$ cat src/rtl/microwave_timer_pkg.sv
`default_nettype none
// ============================================================================
//  Package     : timer_pkg
//  Description : Shared BCD digit type and digit constants for the microwave
//                cook-time countdown, plus a digit legality helper.
//  Revision    : 1.0 - initial release
// ============================================================================
package timer_pkg;

  typedef logic [3:0] bcd_t;

  localparam bcd_t BCD_MAX       = 4'd9;
  localparam bcd_t SEC_TENS_WRAP = 4'd5;
  localparam bcd_t BCD_ZERO      = 4'd0;

  // Keypad codes above 9 are not decimal digits and must not be shifted in.
  function automatic logic is_bcd(input bcd_t d);
    return (d <= BCD_MAX);
  endfunction

endpackage : timer_pkg
`default_nettype wire

$ cat src/rtl/microwave_timer_if.sv
`default_nettype none
// ============================================================================
//  Interface   : microwave_timer_if
//  Description : Keypad/tick inputs and M:ST display outputs of the timer.
//                master : drives in/loadn/en, observes the digits and zero
//                slave  : the timer itself
//  Signals     : in[3:0] keypad digit, loadn active-low load, en 1 s tick,
//                sec_ones/sec_tens/mins BCD digits, zero expiry flag
//  Revision    : 1.0 - initial release
// ============================================================================
interface microwave_timer_if;
  import timer_pkg::*;

  bcd_t in;
  logic loadn;
  logic en;
  bcd_t sec_ones;
  bcd_t sec_tens;
  bcd_t mins;
  logic zero;

  modport master (
    output in, loadn, en,
    input  sec_ones, sec_tens, mins, zero
  );

  modport slave (
    input  in, loadn, en,
    output sec_ones, sec_tens, mins, zero
  );

endinterface : microwave_timer_if
`default_nettype wire

$ cat src/rtl/microwave_timer_bcd_down_digit.sv
`default_nettype none
// ============================================================================
//  Module      : bcd_down_digit
//  Description : One 4-bit BCD digit register that can be shift-loaded or
//                decremented with borrow chaining.
//  Ports       : clk, rst (sync, active-high)
//                i_shift/i_load_val : load the digit (shift-in path)
//                i_dec/i_borrow_in  : step down when both are high
//                i_wrap             : value taken when stepping down from 0
//                o_digit            : registered digit
//                o_borrow_out       : digit is 0 (next slice must step too)
//  Revision    : 1.0 - initial release
// ============================================================================
module bcd_down_digit
  import timer_pkg::*;
(
  input  wire  clk,
  input  wire  rst,
  input  wire  i_shift,
  input  bcd_t i_load_val,
  input  wire  i_dec,
  input  wire  i_borrow_in,
  input  bcd_t i_wrap,
  output bcd_t o_digit,
  output logic o_borrow_out
);

  bcd_t r_digit;

  always_ff @(posedge clk) begin
    if (rst) begin
      r_digit <= BCD_ZERO;
    end else if (i_shift) begin
      r_digit <= i_load_val;
    end else if (i_dec && i_borrow_in) begin
      if (r_digit == BCD_ZERO) begin
        r_digit <= i_wrap;
      end else begin
        r_digit <= r_digit - 4'd1;
      end
    end
  end

  assign o_digit      = r_digit;
  assign o_borrow_out = (r_digit == BCD_ZERO);

endmodule : bcd_down_digit
`default_nettype wire

$ cat src/rtl/microwave_timer.sv
`default_nettype none
// ============================================================================
//  Module      : microwave_timer
//  Description : M:ST BCD cook-time countdown. Digits shift in from the keypad
//                while loadn is low, then count down one second per en tick,
//                saturating at 0:00.
//  Ports       : clock      system clock, rising edge
//                clr        sync active-high reset / user cancel
//                bus        microwave_timer_if.slave (in, loadn, en,
//                           sec_ones, sec_tens, mins, zero)
//  Revision    : 1.0 - initial release
// ============================================================================
module microwave_timer
  import timer_pkg::*;
(
  input  wire                      clock,
  input  wire                      clr,
  microwave_timer_if.slave         bus
);

  bcd_t w_ones;
  bcd_t w_tens;
  bcd_t w_mins;
  logic w_ones_zero;
  logic w_tens_zero;
  logic w_mins_zero;
  logic w_zero;
  logic w_shift;
  logic w_dec;

  // Load outranks count; an illegal key freezes all digits for that edge.
  assign w_shift = !bus.loadn && is_bcd(bus.in);
  // Gating with !zero is what makes 0:00 saturate instead of wrapping.
  assign w_dec   = bus.loadn && bus.en && !w_zero;
  assign w_zero  = w_ones_zero && w_tens_zero && w_mins_zero;

  bcd_down_digit u_ones (
    .clk          (clock),
    .rst          (clr),
    .i_shift      (w_shift),
    .i_load_val   (bus.in),
    .i_dec        (w_dec),
    .i_borrow_in  (1'b1),
    .i_wrap       (BCD_MAX),
    .o_digit      (w_ones),
    .o_borrow_out (w_ones_zero)
  );

  bcd_down_digit u_tens (
    .clk          (clock),
    .rst          (clr),
    .i_shift      (w_shift),
    .i_load_val   (w_ones),
    .i_dec        (w_dec),
    .i_borrow_in  (w_ones_zero),
    .i_wrap       (SEC_TENS_WRAP),
    .o_digit      (w_tens),
    .o_borrow_out (w_tens_zero)
  );

  // Minutes never wrap in practice: decrement is blocked once all digits are 0.
  bcd_down_digit u_mins (
    .clk          (clock),
    .rst          (clr),
    .i_shift      (w_shift),
    .i_load_val   (w_tens),
    .i_dec        (w_dec),
    .i_borrow_in  (w_ones_zero && w_tens_zero),
    .i_wrap       (BCD_MAX),
    .o_digit      (w_mins),
    .o_borrow_out (w_mins_zero)
  );

  assign bus.sec_ones = w_ones;
  assign bus.sec_tens = w_tens;
  assign bus.mins     = w_mins;
  assign bus.zero     = w_zero;

endmodule : microwave_timer
`default_nettype wire

$ cat src/flat_wrapper.sv
// flat-port wrapper written by rule: the top's interface ports become plain ports
module microwave_timer_flat import timer_pkg::*;
  (clock, clr, bus_in, bus_loadn, bus_en, bus_sec_ones, bus_sec_tens, bus_mins, bus_zero);
  microwave_timer_if bus_i ();
  input  wire clock;
  input  wire clr;
  input wire logic [$bits(bus_i.in)-1:0] bus_in;
  input wire logic [$bits(bus_i.loadn)-1:0] bus_loadn;
  input wire logic [$bits(bus_i.en)-1:0] bus_en;
  output wire logic [$bits(bus_i.sec_ones)-1:0] bus_sec_ones;
  output wire logic [$bits(bus_i.sec_tens)-1:0] bus_sec_tens;
  output wire logic [$bits(bus_i.mins)-1:0] bus_mins;
  output wire logic [$bits(bus_i.zero)-1:0] bus_zero;
  assign bus_i.in = bus_in;
  assign bus_i.loadn = bus_loadn;
  assign bus_i.en = bus_en;
  assign bus_sec_ones = bus_i.sec_ones;
  assign bus_sec_tens = bus_i.sec_tens;
  assign bus_mins = bus_i.mins;
  assign bus_zero = bus_i.zero;
  microwave_timer u_core (.clock(clock), .clr(clr), .bus(bus_i));
endmodule
$ cat config.mk
export PLATFORM = ihp-sg13g2
export DESIGN_NAME = microwave_timer_flat
export DESIGN_NICKNAME = d
export VERILOG_FILES = /design/src/rtl/microwave_timer_pkg.sv /design/src/rtl/microwave_timer_if.sv /design/src/rtl/microwave_timer_bcd_down_digit.sv /design/src/rtl/microwave_timer.sv /design/src/flat_wrapper.sv
export SDC_FILE = /design/constraint.sdc
export NUM_CORES = 1
export LEC_CHECK = 0
export ABC_AREA = 1
export BUFFER_PORTS_ARGS = -buffer_cell sg13g2_buf_4
export CAP_MARGIN = 10
export CORE_AREA = 18 18 81 84
export CTS_CLUSTER_DIAMETER = 50
export DETAILED_ROUTE_END_ITERATION = 12
export DIE_AREA = 0 0 99 102
export GPL_TIMING_DRIVEN = 0
export HOLD_SLACK_MARGIN = 0.08
export MAX_ROUTING_LAYER = Metal4
export PLACE_DENSITY_LB_ADDON = 0.25
export SLEW_MARGIN = 10
export SYNTH_ARGS = -nofsm -noshare
export SYNTH_HDL_FRONTEND = slang
export SYNTH_SLANG_ARGS = --single-unit
$ cat constraint.sdc
create_clock -name clock -period 2.75 [get_ports clock]
set_clock_uncertainty 0.05 [all_clocks]
set_input_delay 0.275 -clock clock [delete_from_list [all_inputs] [get_ports clock]]
set_output_delay 0.275 -clock clock [all_outputs]
set_load 0.005 [all_outputs]
==> results.json, run 1 <==
{
  "taps": 0,
  "first_iter_violations": 65,
  "insertion_delay_ns": 0.17,
  "relSlewSlack_pct": 92.1,
  "grt_pass1_vias": 856,
  "wl_mm": 2.94,
  "combPwrFrac_pct": 31.1,
  "period_minus_slack_ns": 1.38,
  "r2r_cells": 11,
  "cts_buffer_depth": 2,
  "placed_cell_area_sq_um": 1950,
  "drv_fanout": 0,
  "power.density_nw_per_um2": 247,
  "peakVddDrop_v": 0.00132,
  "vias": 846,
  "pre_cts_ws_ns": 1.21,
  "grt_overflow": 0,
  "initial_utilization_pct": 38.6,
  "cts.clk_slew.worst_paths_ns": 0.07,
  "root_buffer": "buf_2",
  "final_area_sq_um": 1980,
  "seq_power_share_pct": 57.0,
  "synth_seq_cells": 12,
  "avgSynthCellArea_sq_um": 12.3,
  "cap_violations": 0,
  "setup_ws_ns": 1.37,
  "dieArea_sq_um": 10100,
  "p_int_uw": 361,
  "dp.cells": 161,
  "multi_input_area_sq_um": 829,
  "post-route-period-util_pct": 50.1,
  "synth_cell_types": 18,
  "p_sw_uw": 128,
  "cts.htree.levels": 1,
  "cts_resized": 0,
  "use_metal2_pct": 12.0,
  "antenna_found_initial": 0,
  "grt_usage_pct": 6.22,
  "slew_violations": 0,
  "grt_pass1_wl_mm": 5.03,
  "r2r-end": "u_core.u_tens.o_digit[3]",
  "worstPathArrival_ns": 1.37,
  "worstReg2RegStart": "u_core.u_ones.o_digit[1]",
  "routed_via_density": 5.16,
  "n_antenna_cell": 0,
  "hold_path_class": "in2reg",
  "end_kind": "register",
  "start_kind": "primary input",
  "nets": 174,
  "core_area_sq_um": 4010,
  "fin_setup_tns_ns": 0,
  "power_leakage_nw": 135,
  "hold_path_end": "u_core.u_mins.o_digit[3]",
  "cts_tree": "built",
  "drive_above_1_share_pct": 21.3,
  "routabilityCongestion": 0.558,
  "power.total_uw": 489,
  "top_usage_layer": "Metal2",
  "max_freq_mhz": 726,
  "port-buffer-count": 20,
  "num_rows": 17,
  "post_drt_wl_per_cell_microns": 17.9,
  "grt_max_degree": 9,
  "hold_start": "clr",
  "holdPathStages": 2,
  "clkPwrFrac_pct": 11.9,
  "netlist_area_sq_um": 1550,
  "post_cts.repair.setup_buffers": 0,
  "io_pins": 21,
  "die_width_microns": 99,
  "use_metal4_pct": 0,
  "ant_nets": 0,
  "instances_no_fill": 164,
  "final-setup-viol-count": 0,
  "ys_warn_count": 1,
  "cts_num_sinks": 12,
  "dpl.hpwl_mm": 2.41,
  "switching_share_pct": 26.1,
  "drtPass1Iterations": 4,
  "drc_errors": 0,
  "ys_seq_area_share_pct": 37.9,
  "critPathMaxFanout": 8,
  "rsz0062_at_grt": "no",
  "regArea_sq_um": 588,
  "reg2reg_slack_ns": 1.38,
  "max_slew.worst_pin.slew_ns": 0.198,
  "hold_viol": 0,
  "critPathKind": "in2reg",
  "synthCells": 126,
  "fill_cells": 260,
  "outcome": "finished clean",
  "die_y_microns": 102,
  "numCtsBuffers": 3,
  "cts_hold_buffers": 0,
  "syn_to_final_growth_pct": 27.5,
  "grt_use_metal3_pct": 6.54,
  "required_ns": 2.75
}
==> how the worst max path moves through the flow <==
stage,startpoint,end,cells after the start
after floorplan,bus_in[2],u_core.u_tens.o_digit[0],9
after global placement,bus_in[2],u_core.u_tens.o_digit[0],10
after detailed placement,bus_in[3],u_core.u_tens.o_digit[3],12
after CTS,u_core.u_ones.o_digit[0],u_core.u_tens.o_digit[3],11
after global routing,u_core.u_ones.o_digit[0],u_core.u_tens.o_digit[3],11
final,bus_in[3],u_core.u_tens.o_digit[3],12
==> cells in the final DEF (no fill, tap or decap), types with 8 or more instances in the layout <==
| cell | instances |
|---|---|
| nand2_1 | 26 |
| dfrbpq_1 | 12 |
| tiehi | 12 |
| nor2_1 | 10 |
| o21ai_1 | 12 |
| a21oi_1 | 8 |
| inv_1 | 15 |
| nor2b_1 | 11 |
| buf_4 | 22 |
| nand3_1 | 9 |
==> routing by layer <==
| metal | wire (microns) | share of wire, % |
|---|---|---|
| Metal5 | 0 | 0 |
| Metal4 | 81 | 2.8 |
| Metal3 | 1220 | 41 |
| Metal2 | 1640 | 56 |
==> Yosys cell counts <==
master	number	area share, %
xnor2_1	4	3.7
a22oi_1	2	1.4
inv_2	1	0.47
dfrbpq_1	12	38
nand2b_1	1	0.59
buf_4	2	1.9
nor2_2	5	3.5
nand3_1	9	5.3
nand2_1	26	12
nor2_1	10	4.7
tiehi	1	0.47
o21ai_1	12	7.0
nor2b_1	11	6.4
a21oi_1	8	4.7
nand2_2	4	2.8
nor3_1	2	1.2
buf_1	1	0.47
inv_1	15	5.3
==> cell type report <==
type | instances | area share, %
clock buffers | 3 | 1.38
repair buffers | 24 | 16.2
tie cells | 12 | 4.41
plain buffers | 3 | 1.84
inverters | 16 | 4.50
multi-input cells | 94 | 42.0
flip-flops and latches | 12 | 29.8
==> power by group through the flow <==
stage          Clock (mW)  Combinational (mW)  Sequential (mW)
2_1_floorplan           0              0.0977            0.280
3_3_place_gp            0               0.148            0.283
3_5_place_dp            0               0.152            0.284
4_1_cts            0.0608               0.153            0.279
5_1_grt            0.0691               0.171            0.281
6_report           0.0584               0.152            0.279
==> critical path: stages <==
cell	delay, ns
buf_4	0.07
nor2b_1	0.11
nor2_2	0.07
inv_1	0.06
buf_4	0.10
buf_1	0.17
nand2_2	0.10
buf_4	0.09
buf_1	0.13
nand3_1	0.06
nand2_1	0.06
nor2b_1	0.08
==> kinds of logic after synthesis <==
kind of cell	after synthesis	share of synthesized area [%]
AO/OA/AOI/OAI	22	13.1
XOR/XNOR	4	3.75
other	1	0.468
AND/OR/NAND/NOR	68	36.7
flip-flops	12	37.9
buffers and inverters	19	8.08
==> state kept, by name, indices dropped and copies added (netlist names) <==
| register | count |
|---|---|
| u_core.u_mins.o_digit | 4 |
| u_core.u_ones.o_digit | 4 |
| u_core.u_tens.o_digit | 4 |
==> per-stage QoR <==
stage	util, %	hold WS, ns
finish	49.3	0.179
global route	49.3	0.162
CTS	49.3	0.174
detailed placement	48.6	0.260
global placement	47.9	0.247
floorplan	-	0.233
(Power assumes the default switching activity.)
==> run 2, diff against run 1 <==
Clock period 2.75 ns to 1.39 ns, I/O delays scaled along.
==> results.json, run 2 (same netlist as run 1, synthesis figures left out) <==
{
  "combPwrFrac_pct": 32.8,
  "cts_num_sinks": 12,
  "die_width_microns": 99,
  "routabilityCongestion": 0.558,
  "critPathMaxFanout": 8,
  "power_leakage_nw": 131,
  "p_sw_uw": 261,
  "drv_fanout": 0,
  "ant_nets": 0,
  "insertion_delay_ns": 0.17,
  "port-buffer-count": 20,
  "end_kind": "register",
  "dieArea_sq_um": 10100,
  "grt_usage_pct": 6.26,
  "taps": 0,
  "core_area_sq_um": 4010,
  "grt_pass1_vias": 864,
  "drc_errors": 0,
  "n_antenna_cell": 0,
  "crit_chain": "inv_1 > nand3_1 > nor2_2 > nand2_2 > nand2_2 > nand2_2 > buf_4 > buf_2 > nand3_1 > nand2_1 > nor2b_1",
  "grt_overflow": 0,
  "power.density_nw_per_um2": 480,
  "cts_tree": "built",
  "holdPathStages": 3,
  "metal4WireLength_microns": 114,
  "period_minus_slack_ns": 1.25,
  "p_int_uw": 734,
  "final_common_cell": "nand2_1",
  "worstPathArrival_ns": 1.25,
  "dpl.hpwl_mm": 2.41,
  "start_kind": "register",
  "cap_violations": 0,
  "switching_share_pct": 26.2,
  "wl_mm": 3.05,
  "root_buffer": "buf_2",
  "initial_utilization_pct": 38.6,
  "post-route-period-util_pct": 90.3,
  "nets": 184,
  "regArea_sq_um": 597,
  "die_y_microns": 102,
  "first_iter_violations": 85,
  "worst_hold_slack_ns": 0.122,
  "grt_pass1_wl_mm": 5.08,
  "outcome": "finished clean",
  "num_rows": 17,
  "final_cell_mix": "nand2_1 (26), buf_4 (22), inv_1 (15), buf_1 (13)",
  "wl_metal2_mm": 1.68,
  "multi_input_area_sq_um": 833,
  "wl_metal3_mm": 1.25,
  "rsz0062_at_grt": "no",
  "cts.htree.levels": 1,
  "max_freq_mhz": 797,
  "drtPass1Iterations": 4,
  "drive_above_1_share_pct": 24.1,
  "final-setup-viol-count": 0,
  "grt_max_degree": 9,
  "crit_path_max_incr_delay_ns": 0.21,
  "cts.clk_slew.worst_paths_ns": 0.07,
  "required_ns": 1.38,
  "post_drt_wl_per_cell_microns": 17.5,
  "relSlewSlack_pct": 91.8,
  "seq_power_share_pct": 55.6,
  "max_slew.worst_pin.slew_ns": 0.206,
  "clkPwrFrac_pct": 11.6,
  "numCtsBuffers": 3,
  "slew_violations": 0,
  "antenna_found_initial": 0,
  "routed_via_density": 5.16,
  "cts_buffer_depth": 2,
  "finalCoreUtilization_pct": 51.7,
  "cp_slowest_cell": "dfrbpq_1",
  "hold_path_class": "in2reg",
  "peakVddDrop_v": 0.00258,
  "io_pins": 21,
  "r2r_cells": 11,
  "hold_viol": 0,
  "critPathKind": "reg2reg",
  "reg2reg_slack_ns": 0.14,
  "syn_to_final_growth_pct": 33.7,
  "crit_top_cell": "nand2_2",
  "vias": 897,
  "fill_cells": 255
}
## run 2: cell types whose count changed in the layout (fill, tap and decap cells not counted), sizes merged
| cell | before | now |
|---|---|---|
| buf | 30 | 39 |
| dlygate4sd3 | 0 | 1 |
## run 2: timing repair
item / in CTS / in global routing
setup buffers: 0 / 9
resized for setup: 0 / 7
hold endpoints to repair: 2 / 0
setup endpoints to repair: 0 / 6
hold buffers: 1 / 0
## run 2: worst max-delay path: cells and delay by family (launching register included)
kind | cells | cell delay (ns)
buffers and inverters | 3 | 0.28
flip-flops | 1 | 0.21
AND/OR/NAND/NOR | 8 | 0.59
## run 2: stage by stage
stage | TNS (ns) | setup WS, ns | power [mW] | area [sq um] | cells
2_1_floorplan | 0 | 0.353 | 0.747 | 1630 | 137
5_1_grt | 0 | 0.00531 | 1.06 | 2070 | 174
4_1_cts | 0 | 0.0199 | 0.976 | 1990 | 165
6_report | 0 | 0.135 | 0.995 | 2070 | 174
3_5_place_dp | -0.0261 | -0.0106 | 0.862 | 1950 | 161
3_3_place_gp | 0 | 0.236 | 0.853 | 1920 | 157
## run 2: layout make-up
cell class | instances | share of cell area [%]
clock buffer | 3 | 1.31
sequential | 12 | 28.8
inverter | 16 | 4.29
tie | 12 | 4.20
multi-input combinational | 94 | 40.2
timing repair buffer | 34 | 19.4
buffer | 3 | 1.75
## run 2: final timing paths
check                                                end                     start
worst max-delay path            u_core.u_tens.o_digit[3]  u_core.u_tens.o_digit[2]
worst min-delay path            u_core.u_ones.o_digit[0]                 bus_in[0]
worst max register to register  u_core.u_tens.o_digit[3]  u_core.u_tens.o_digit[2]
worst min register to register  u_core.u_ones.o_digit[3]  u_core.u_ones.o_digit[3]
## run 2: routing by layer
layer / share of wire [%] / vias up / global-route usage, %
Metal3: 41 / 14 / 6.58
Metal1: - / 495 / -
Metal4: 3.7 / 0 / 0
Metal2: 55 / 388 / 12.1
Metal5: 0 / - / -
## run 2: power groups by stage
stage	clock, mW	sequential [mW]	combinational, mW
after floorplan	0	0.554	0.193
after global placement	0	0.560	0.293
after detailed placement	0	0.561	0.301
after CTS	0.120	0.551	0.304
after global routing	0.137	0.557	0.365
final	0.115	0.554	0.326
==> run 3, diff against run 2 <==
--- a/config.mk
+++ b/config.mk
@@ -20,3 +20,4 @@
 export SYNTH_ARGS = -nofsm -noshare
 export SYNTH_HDL_FRONTEND = slang
+export SYNTH_HIERARCHICAL = 1
 export SYNTH_SLANG_ARGS = --single-unit
==> constraint.sdc (replaced) <==
create_clock -name clock -period 1.39 [get_ports clock]
set_clock_uncertainty 0.05 [all_clocks]
set_input_delay 0.2085 -clock clock [delete_from_list [all_inputs] [get_ports clock]]
set_output_delay 0.2085 -clock clock [all_outputs]
set_load 0.005 [all_outputs]
==> results.json, run 3 <==
{
  "fin_setup_tns_ns": 0,
  "critPathMaxFanout": 7,
  "grt_usage_pct": 7.23,
  "grt_overflow": 0,
  "routabilityCongestion": 0.589,
  "synth_ff_type": "dfrbpq_1",
  "post_drt_wl_per_cell_microns": 16.5,
  "drive_above_1_share_pct": 21.7,
  "yosysTopAreaCell": "dfrbpq_1",
  "dpl.hpwl_mm": 2.92,
  "ant_nets": 0,
  "n_antenna_cell": 0,
  "start_kind": "register",
  "nets": 227,
  "synth_top_area_share_pct": 31.7,
  "num_rows": 17,
  "hold_path_class": "in2reg",
  "drtPass1Iterations": 4,
  "finalCoreUtilization_pct": 59.5,
  "yosysMostFrequentCell": "nor2_1",
  "power_leakage_nw": 109,
  "max_freq_mhz": 764,
  "synth_seq_cells": 12,
  "cts_hold_buffers": 0,
  "cp_slowest_cell": "dfrbpq_2",
  "numCtsBuffers": 3,
  "synth.top_cells.by_count": "nor2_1 (32), nand2_1 (31), inv_1 (23), a21oi_1 (15), dfrbpq_1 (12)",
  "worstPathArrival_ns": 1.30,
  "taps": 0,
  "antenna_found_initial": 0,
  "outcome": "finished clean",
  "final_cell_mix": "nor2_1 (31), nand2_1 (31), inv_1 (23), buf_4 (20), tiehi (20)",
  "die_width_microns": 99,
  "cts_buffer_depth": 2,
  "end_kind": "register",
  "post-route-period-util_pct": 94.1,
  "avgSynthCellArea_sq_um": 11.1,
  "insertion_delay_ns": 0.17,
  "syn_to_final_growth_pct": 28.8,
  "cts.clk_slew.worst_paths_ns": 0.07,
  "dieArea_sq_um": 10100,
  "critPathKind": "reg2reg",
  "crit_chain": "inv_4 > nand2_2 > nor3_1 > nand2_2 > nor2b_2 > nor2_2 > nand2_1 > nand2_1 > inv_1 > a21oi_1 > a21oi_1",
  "cts_tree": "built",
  "synth_cell_types": 18,
  "die_y_microns": 102,
  "ys_warn_count": 7,
  "initial_utilization_pct": 46.2,
  "vias": 1082,
  "io_pins": 21,
  "power.density_nw_per_um2": 368,
  "root_buffer": "buf_2",
  "routed_via_density": 4.99,
  "synthCells": 167,
  "synth_area_leaders": "dfrbpq_1 (32%), nor2_1 (13%), nand2_1 (12%), a21oi_1 (7.3%), inv_1 (6.8%)",
  "wl_mm": 3.59,
  "drc_errors": 0,
  "cts.htree.levels": 1,
  "netlist_area_sq_um": 1850,
  "ys_seq_area_share_pct": 31.7,
  "peakVddDrop_v": 0.00367,
  "cap_violations": 0,
  "drv_fanout": 0,
  "final-setup-viol-count": 0,
  "relSlewSlack_pct": 91.0,
  "hold_viol": 0,
  "grt_pass1_vias": 1023,
  "grt_max_degree": 9,
  "period_minus_slack_ns": 1.31,
  "crit_path_max_incr_delay_ns": 0.24,
  "first_iter_violations": 84,
  "slew_violations": 0,
  "cp_top_family": "simple AND/OR/NAND/NOR gates",
  "grt_pass1_wl_mm": 5.98,
  "crit_buf_inv": 2,
  "cts_num_sinks": 12,
  "max_slew.worst_pin.slew_ns": 0.226,
  "core_area_sq_um": 4010,
  "required_ns": 1.38,
  "port-buffer-count": 20
}
==> run 3: logic make-up (layout without fill, tap and decap cells) <==
family                    after synthesis  count (layout)  synth area share (%)
and+or+nand+nor                        97              97                  43.1
xor gates and xnor gates                3               3                  2.35
DFF                                    12              12                  31.7
buffers and inverters                  32              61                  12.0
AOI/OAI and AO/OA                      18              18                  8.81
other                                   5              26                  1.96
==> run 3: through the flow <==
step	instance area, sq um	power [mW]	worst slack, ns	hold WS (ns)	std cells
after global placement	2300	0.749	-0.167	0.345	208
final	2390	0.879	0.0817	0.226	217
after detailed placement	2320	0.758	0.00127	0.354	212
after CTS	2360	0.871	0.0177	0.217	215
after global routing	2390	0.929	-0.0131	0.219	217
after floorplan	2000	0.670	0.129	0.211	188
==> run 3: path summary, 6_finish.rpt <==
| check | to | from | slack, ns | cells after the start |
|---|---|---|---|---|
| min reg2reg | u_core/u_mins/o_digit[3] | u_core/u_mins/o_digit[3] | 0.37 | 3 |
| min | u_core/u_ones/o_digit[0] | bus_in[0] | 0.23 | 5 |
| max reg2reg | u_core/u_mins/o_digit[1] | u_core/u_tens/o_digit[0] | 0.08 | 11 |
| max | u_core/u_mins/o_digit[1] | u_core/u_tens/o_digit[0] | 0.08 | 11 |
==> run 3: cell type report <==
class | instances | area (sq um)
multi-input combinational | 118 | 1020
inverter | 32 | 223
sequential | 12 | 597
clock buffer | 3 | 27.2
timing repair buffer | 26 | 334
tie | 26 | 189
fill | 243 | 1620
==> run 3: worst register-to-register path, delay by kind of cell, from the launching register on <==
| family | cells | stage delay (ns) |
|---|---|---|
| simple gates | 7 | 0.64 |
| compound gates | 2 | 0.15 |
| flops | 1 | 0.24 |
| buf+inv | 2 | 0.10 |
==> run 3: routing by layer <==
metal / wire, microns / GRT usage, % / vias to the layer above
Metal5: 0 / - / -
Metal1: - / - / 599
Metal3: 1400 / 7.47 / 40
Metal4: 163 / 0.0940 / 0
Metal2: 2030 / 14.1 / 443
==> run 3: what timing repair did <==
action | 4_1_cts | 5_1_grt
pin swaps | 0 | 1
setup buffers | 0 | 2
resized for setup | 1 | 6
gates cloned | 0 | 0
endpoints found under the setup margin | 9 | 12
==> run 3: where the power goes <==
| group | total [mW] | switching (mW) | internal, mW |
|---|---|---|---|
| sequential | 0.523 | 0.0262 | 0.496 |
| combinational | 0.240 | 0.128 | 0.112 |
| clock | 0.116 | 0.0730 | 0.0434 |
| total | 0.879 | 0.227 | 0.652 |
